File: src/rtl/buspirate_pkg.sv
// Shared constants and FSM encoding for the MCU parallel-bus bridge.
package buspirate_pkg;

  localparam int MC_DATA_WIDTH = 16;
  localparam int MC_ADD_WIDTH  = 6;
  localparam logic [MC_ADD_WIDTH-1:0] SCRATCH_ADD = 6'h3F;

  typedef enum logic [2:0] {
    ST_IDLE,
    ST_WR,
    ST_RD_REQ,
    ST_RD_LATCH,
    ST_RD_DRV,
    ST_WAIT_REL
  } state_t;

endpackage

File: src/rtl/mc_sync.sv
// Multi-bit 2-FF synchronizer; resets to all-ones so active-low strobes read as idle.
module mc_sync #(
  parameter int WIDTH = 1
) (
  input  logic             clock,
  input  logic             reset,
  input  logic [WIDTH-1:0] din,
  output logic [WIDTH-1:0] dout
);

  logic [WIDTH-1:0] meta_reg;
  logic [WIDTH-1:0] sync_reg;

  always_ff @(posedge clock) begin
    if (reset) begin
      meta_reg <= '1;
      sync_reg <= '1;
    end else begin
      meta_reg <= din;
      sync_reg <= meta_reg;
    end
  end

  assign dout = sync_reg;

endmodule

File: src/rtl/mc_bus_bridge.sv
// MCU async memory bus to single-cycle register bus bridge, with a link-test
// scratch register at SCRATCH_ADD.
module mc_bus_bridge
  import buspirate_pkg::*;
(
  input  logic                     clock,
  input  logic                     reset,
  input  logic                     mc_ce,
  input  logic                     mc_oe,
  input  logic                     mc_we,
  input  logic [MC_ADD_WIDTH-1:0]  mc_add,
  input  logic [MC_DATA_WIDTH-1:0] mc_data_in,
  output logic [MC_DATA_WIDTH-1:0] mc_data_out,
  output logic                     mc_data_oe,
  output logic [MC_ADD_WIDTH-1:0]  reg_add,
  output logic [MC_DATA_WIDTH-1:0] reg_wdata,
  output logic                     reg_wr,
  output logic                     reg_rd,
  input  logic [MC_DATA_WIDTH-1:0] reg_rdata,
  output logic                     bus_err
);

  logic [2:0] s_strb;
  logic       s_ce, s_we, s_oe;

  mc_sync #(.WIDTH(3)) u_sync (
    .clock (clock),
    .reset (reset),
    .din   ({mc_ce, mc_we, mc_oe}),
    .dout  (s_strb)
  );

  assign s_ce = s_strb[2];
  assign s_we = s_strb[1];
  assign s_oe = s_strb[0];

  state_t state_reg, state_next;

  // Covers the synchronizer refill after reset: a CE still low from an
  // aborted access must land in WAIT_REL instead of starting a new one.
  logic [2:0] flush_reg;

  logic [MC_DATA_WIDTH-1:0] scratch_reg;
  logic [MC_DATA_WIDTH-1:0] mc_data_out_reg;
  logic [MC_DATA_WIDTH-1:0] reg_wdata_reg;
  logic [MC_ADD_WIDTH-1:0]  reg_add_reg;
  logic                     reg_wr_reg, reg_rd_reg, bus_err_reg;

  logic add_hit;
  logic load_add, load_wdata, wr_pulse, rd_pulse, err_pulse, scratch_we, data_load;

  assign add_hit = (mc_add == SCRATCH_ADD);

  always_ff @(posedge clock) begin
    if (reset) state_reg <= ST_IDLE;
    else       state_reg <= state_next;
  end

  always_comb begin
    state_next = state_reg;
    load_add   = 1'b0;
    load_wdata = 1'b0;
    wr_pulse   = 1'b0;
    rd_pulse   = 1'b0;
    err_pulse  = 1'b0;
    scratch_we = 1'b0;
    data_load  = 1'b0;
    case (state_reg)
      ST_IDLE: begin
        if (!s_ce) begin
          if (flush_reg != 3'b000) begin
            state_next = ST_WAIT_REL;
          end else if (!s_we && !s_oe) begin
            err_pulse  = 1'b1;
            state_next = ST_WAIT_REL;
          end else if (!s_we) begin
            load_add   = 1'b1;
            load_wdata = 1'b1;
            wr_pulse   = !add_hit;
            scratch_we = add_hit;
            state_next = ST_WR;
          end else if (!s_oe) begin
            load_add   = 1'b1;
            rd_pulse   = !add_hit;
            state_next = ST_RD_REQ;
          end
        end
      end
      ST_WR:       state_next = ST_WAIT_REL;
      ST_RD_REQ:   state_next = ST_RD_LATCH;
      ST_RD_LATCH: begin
        data_load  = 1'b1;
        state_next = ST_RD_DRV;
      end
      ST_RD_DRV:   if (s_ce || s_oe) state_next = ST_IDLE;
      ST_WAIT_REL: if (s_ce) state_next = ST_IDLE;
      default:     state_next = ST_IDLE;
    endcase
  end

  always_ff @(posedge clock) begin
    if (reset) begin
      flush_reg       <= 3'b111;
      scratch_reg     <= '0;
      mc_data_out_reg <= '0;
      reg_wdata_reg   <= '0;
      reg_add_reg     <= '0;
      reg_wr_reg      <= 1'b0;
      reg_rd_reg      <= 1'b0;
      bus_err_reg     <= 1'b0;
    end else begin
      flush_reg   <= {1'b0, flush_reg[2:1]};
      reg_wr_reg  <= wr_pulse;
      reg_rd_reg  <= rd_pulse;
      bus_err_reg <= err_pulse;
      if (load_add)   reg_add_reg   <= mc_add;
      if (load_wdata) reg_wdata_reg <= mc_data_in;
      if (scratch_we) scratch_reg   <= mc_data_in;
      if (data_load) begin
        mc_data_out_reg <= (reg_add_reg == SCRATCH_ADD) ? scratch_reg : reg_rdata;
      end
    end
  end

  // Raw pins gate the driver so the bus is released without synchronizer lag.
  assign mc_data_oe  = (state_reg == ST_RD_DRV) && !mc_oe && !mc_ce;
  assign mc_data_out = mc_data_out_reg;
  assign reg_add     = reg_add_reg;
  assign reg_wdata   = reg_wdata_reg;
  assign reg_wr      = reg_wr_reg;
  assign reg_rd      = reg_rd_reg;
  assign bus_err     = bus_err_reg;

endmodule

File: config.mk
export PLATFORM = asap7
export DESIGN_NAME = mc_bus_bridge
export DESIGN_NICKNAME = d
export VERILOG_FILES = /design/src/rtl/buspirate_pkg.sv /design/src/rtl/mc_sync.sv /design/src/rtl/mc_bus_bridge.sv
export SDC_FILE = /design/constraint.sdc
export NUM_CORES = 1
export LEC_CHECK = 0
export ABC_AREA = 1
export BUFFER_PORTS_ARGS = -buffer_cell BUFx4_ASAP7_75t_R
export CORE_UTILIZATION = 52
export CORNER = TC
export DETAILED_ROUTE_END_ITERATION = 16
export PLACE_DENSITY = 0.89
export RECOVER_POWER = 100
export SYNTH_ARGS = -nofsm -noshare
export SYNTH_HDL_FRONTEND = slang
export SYNTH_SLANG_ARGS = --single-unit
export TNS_END_PERCENT = 30
File: constraint.sdc
# times in ps, capacitances in fF
create_clock -name clock -period 340 [get_ports clock]
set_clock_uncertainty 5 [all_clocks]
set_input_delay 0 -clock clock [delete_from_list [all_inputs] [get_ports clock]]
set_output_delay 0 -clock clock [all_outputs]
set_load 5 [all_outputs]
# Yosys cells after proc, flatten, opt, wreduce, memory -nomap -nowiden

Cells that the tools add are included.

Register bits: 69
Input bits: 43
Output and inout port bits: 42

Eq/ne operators: 11
Muxes and demuxes: 28
Bitwise logic cells: 2
Reduce and logical (&&, ||, !) cells: 15

Operator list:

| kind                                                             | number |
|---|---|
| 3-bit two-way mux                                                | 8 |
| 1-bit two-way mux                                                | 18 |
| 3-bit one-hot mux with 6 select lines                            | 1 |
| 16-bit two-way mux                                               | 1 |
| 6-bit == test (second input constant)                            | 2 |
| 7-bit OR reduction                                               | 1 |
| 3-bit by 2-bit == test with 1-bit output (second input constant) | 2 |
| 3-bit == test (second input constant)                            | 2 |
| 6-bit OR reduction                                               | 1 |
| 1-bit zero test                                                  | 5 |
| 5-bit != test (second input constant)                            | 1 |
| 2-bit != test (second input constant)                            | 2 |
| 4-bit AND reduction                                              | 1 |
| 4-bit OR reduction                                               | 1 |
| 3-bit by 1-bit == test with 1-bit output (second input constant) | 1 |
| 1-bit logical AND                                                | 3 |
| 3-bit zero test                                                  | 1 |
| 3-bit nonzero test                                               | 1 |
| 2-bit by 1-bit != test with 1-bit output (second input constant) | 1 |
| 1-bit inverter                                                   | 2 |
| 1-bit logical OR                                                 | 1 |

# Longest topological paths before layout

Depth in word-level cells: 6
Mapped depth: 9

# Hierarchy

Synthesis repeated with hierarchy kept, for this count alone.

Cells, all modules: 375
Area total of the unflattened synthesis: 51.030 um^2

By module, submodules not included:

| module        | instances | cells an instance | area an instance (um^2) | seq. area each (um^2) |
|---|---|---|---|---|
| mc_bus_bridge | 1         | 356               | 48.041                  | 18.371 |
| mc_sync       | 1         | 19                | 2.989                   | 1.750 |

# Least setup slack after synthesis

No wires, ideal clock.

Path type: flip-flop to flip-flop
From: reg u_sync.sync_reg[1], in the netlist u_sync.dout[1]
To: reg reg_wdata_reg[2], in the netlist reg_wdata[2]
Setup time: 21.2 ps
Data arrival time: 219.2 ps
Setup slack: 94.6 ps
Stages on the path, launching flop included: 9
Clock period less this slack: 245.4 ps
Cells stage by stage: DFFHQNx1 -> NAND2x2 -> INVx1 -> NOR2x1 -> NAND2x2 -> BUFx6f -> BUFx12f -> OAI21x1 -> AOI21x1

Longest elaborated chain between the ends: 6
Elaborated cells between the ends (all ways): 7
Classes of those cells: mux: 5; reduce/logical: 2

Ends and longest elaborated chain:

| element                | RTL line             | text |
|---|---|---|
| from (decl)            | mc_sync.sv:12        | `logic [WIDTH-1:0] sync_reg;` |
| from (signal assigned) | mc_sync.sv:20        | `sync_reg <= meta_reg;` |
| 1-bit zero test        | n/a                  |  |
| 1-bit logical AND      | mc_bus_bridge.sv:73  | `end else if (!s_we && !s_oe) begin` |
| 1-bit two-way mux (*)  | mc_bus_bridge.sv:73  |  |
| 1-bit two-way mux (*)  | mc_bus_bridge.sv:71  | `if (flush_reg != 3'b000) begin` |
| 1-bit two-way mux (*)  | mc_bus_bridge.sv:70  | `if (!s_ce) begin` |
| 1-bit two-way mux (*)  | mc_bus_bridge.sv:68  | `case (state_reg)` |
| to (signal assigned)   | mc_bus_bridge.sv:117 | `if (load_wdata) reg_wdata_reg <= mc_data_in;` |
| to (decl)              | mc_bus_bridge.sv:45  | `logic [MC_DATA_WIDTH-1:0] reg_wdata_reg;` |

Mark *: on every way between the ends. The rest lies on a longest branch, timed or not.
A chain may end at the register's enable or synchronous reset.

# Final worst setup path

From: reg u_sync.sync_reg[1], in the netlist u_sync.dout[1]
To: reg reg_wdata_reg[5], in the netlist reg_wdata[5]

The elaborated chain is that of the path after synthesis.

==> impl_metrics.yaml <==
clock_tree:
  h-tree-depth: 3
  clock_path_buffers: 2
  postCtsSetupRepairBufs: 0
  numCtsBuffers: 9
  cts_resized: 0
  clock_sinks: 69
  cts_tree: "built"
  clock_tree.root_cell: "BUFx2"
  insertion_delay_ps: 63
  clkTransAtPathRegs_ps: 33
place:
  dp_hpwl_microns: 651
  dp_slack_ps: 65.6
  place_congestion: 0.525
  placed_area_sq_um: 59.5
  portBuffers: 84
timing:
  final.period_utilization: 0.916
  relSlewSlack: 0.168
  max_slew.worst_pin.slew_ps: 266
  fmax_mhz: 3210
  finalCriticalPeriod_ps: 311
  fin_ws_ps: 28.7
  setup_tns_ps: 0
  rsz0062_at_grt: "no"
  hold_violations: 0
  drv_slew: 0
  setup_violations: 0
critical_path:
  max_stage_delay_ps: 84
  worstSetupStartpointType: "register"
  cpLargestDelayFamily: "buffers and inverters"
  path_cells: "NAND2x2 > INVx1 > NOR2x1 > NAND2x2 > BUFx6f > OAI21x1 > BUFx2 > AOI21x1"
  critPathMaxFanout: 48
  critPathKind: "reg -> reg"
  cp_num_buf_inv: 3
  crit_slowest_cell: "DFFHQNx1"
  end_kind: "register"
  cpMostUsedCell: "NAND2x2"
  required_ps: 382
  cp.arrival_ps: 353
synth:
  synth_fp_nets: 430
  synth_common_cells: "DFFHQNx1, INVx1, AOI21x1"
  ys_warn_count: 1
  yosysTopAreaCell: "DFFHQNx1"
  synth_seq_cells: 69
  synth_area_leaders: "DFFHQNx1, AOI21x1, OAI21x1, OA21x2, NAND3x1"
  synth_cell_type_count: 29
  yosysMostFrequentCell: "DFFHQNx1"
  syn-cell-area_sq_um: 51.0
  netlist.area_leader.share: 0.394
  netlist_instances: 387
  async_flop_share: 0
  synth_area_per_cell_sq_um: 0.132
  ys_seq_area_frac: 0.394
  synth-main-ff-cell: "DFFHQNx1"
power:
  p_int_w: 0.000343
  net-switching-power_w: 0.000116
  powerDensity_mw_per_mm2: 6520
  power_w: 0.000459
  share_comb_of_total_power: 0.159
  total_leakage_power_nw: 67.6
  ir_drop_mv: 2.31
  seqPwrFrac: 0.537
  sw_frac_of_total: 0.252
  p_clk_frac: 0.304
final_layout:
  utilization: 0.736
  fin_area_sq_um: 70.3
  drive_gt1_frac: 0.482
  syn_to_final_growth_pct: 37.8
  layout.nets: 638
  fillCellCount: 434
  antenna_cells: 0
global_routing:
  grt_pass1_vias: 3779
  grt-busiest-layer: "M2"
  grt_util_m3: 0.181
  grt-ovfl-total: 0
  grt_use_m2: 0.196
  grt_pass1_wl_microns: 1680
  grt_use_total: 0.0910
  grt_max_degree: 49
  grt_use_m4: 0.0333
outcome:
  status: "completed"
detailed_routing:
  drt-pass1-iter-count: 4
  avgRoutedWirePerCell_microns: 1.50
  vias_per_cell: 5.88
  ant_nets: 0
  vias: 3940
  drcViolationCount: 0
  dr.first_iter.drc_count: 73
  routed_wl_microns: 1000
floorplan:
  dieArea_sq_um: 142
  rows: 36
  initial_core_util: 0.534
  core_area_sq_um: 95.5
  fp.dieW_microns: 11.9
  num_io_pins: 85
  die-height_microns: 11.9
flow_run:
  cap_violations: 0
hold_path:
  hold_path_class: "in -> reg"
-- timing repair --
| action | CTS | global route |
|---|---|---|
| hold buffers | 109 | 24 |
| setup endpoints to repair | 0 | 0 |
| hold endpoints to repair | 65 | 26 |
-- routing by layer --
metal | share of wire | wire length (microns) | vias to the layer above
M7 | 0 | 0 | -
M1 | - | - | 1658
M4 | 0.089 | 89 | 53
M5 | 0.053 | 53 | 0
M2 | 0.37 | 368 | 2037
M6 | 0 | 0 | 0
M3 | 0.49 | 492 | 192
-- cell families (layout without fill, tap and decap cells) --
group	count (synthesis)	count (layout)	share of synthesized area
flip-flops	69	69	0.394
buffers and inverters	95	306	0.115
AND/OR/NAND/NOR	80	80	0.179
AO/OA/AOI/OAI	143	143	0.311
-- placed cells by master (no fill, tap or decap) --
cell type  count
NAND2x1       27
BUFx4f         4
OA21x2        33
OAI21x1       35
BUFx4         84
NAND3x2        1
AND2x2         7
BUFx2        144
AND2x4         1
INVx1         68
BUFx10         1
INVx2          1
NAND2x2        4
NOR2x1         9
AOI211x1       2
OR3x1          1
AOI21x1       57
NOR2x2         2
OR4x1          1
AND3x1         4
DFFHQNx1      69
BUFx3          2
AND4x1         2
INVx3          1
OR2x2          2
NAND3x1       19
AO21x1        16
BUFx6f         1
-- path summary, 6_finish.rpt --
check	startpoint	to	slack, ps	depth (start not counted)
worst max-delay path	u_sync.dout[1]$_SDFF_PP1_	reg_wdata[5]$_SDFFE_PP0P_	29	8
worst min-delay path	reg_rdata[0]	mc_data_out[0]$_SDFFE_PP0P_	7	5
worst max register to register	u_sync.dout[1]$_SDFF_PP1_	reg_wdata[5]$_SDFFE_PP0P_	29	8
worst min register to register	u_sync.meta_reg[2]$_SDFF_PP1_	u_sync.dout[2]$_SDFF_PP1_	37	1
-- area by class of cell --
cell class / instances / area [sq um] / share of cell area
repair buffers: 222 / 18.7 / 0.267
multi-input cells: 223 / 24.9 / 0.354
flip-flops and latches: 69 / 20.1 / 0.286
well taps: 72 / 2.10 / 0.0299
clock buffers: 14 / 1.33 / 0.0189
inverters: 70 / 3.11 / 0.0442
-- worst register-to-register path: stages, from the launching register on --
cell      delay [ps]
DFFHQNx1          84
NAND2x2           21
INVx1             18
NOR2x1            21
NAND2x2           18
BUFx6f            39
OAI21x1           49
BUFx2             30
AOI21x1           12
-- power groups by stage --
stage / Clock [W] / Sequential [W] / Combinational, W
global route: 0.000148 / 0.000246 / 0.0000764
finish: 0.000139 / 0.000246 / 0.0000731
global placement: 0 / 0.000257 / 0.0000482
floorplan: 0 / 0.000254 / 0.0000363
detailed placement: 0 / 0.000257 / 0.0000488
CTS: 0.000140 / 0.000246 / 0.0000683
-- per-stage QoR --
| step | hold WS [ps] | cells |
|---|---|---|
| final | 6.95 | 670 |
| after global routing | -0.0345 | 670 |
| after CTS | -27.9 | 646 |
| after detailed placement | 27.5 | 523 |
| after global placement | 26.6 | 523 |
| after floorplan | -15.6 | 387 |
No activity file was read; power rests on OpenSTA's default activity.
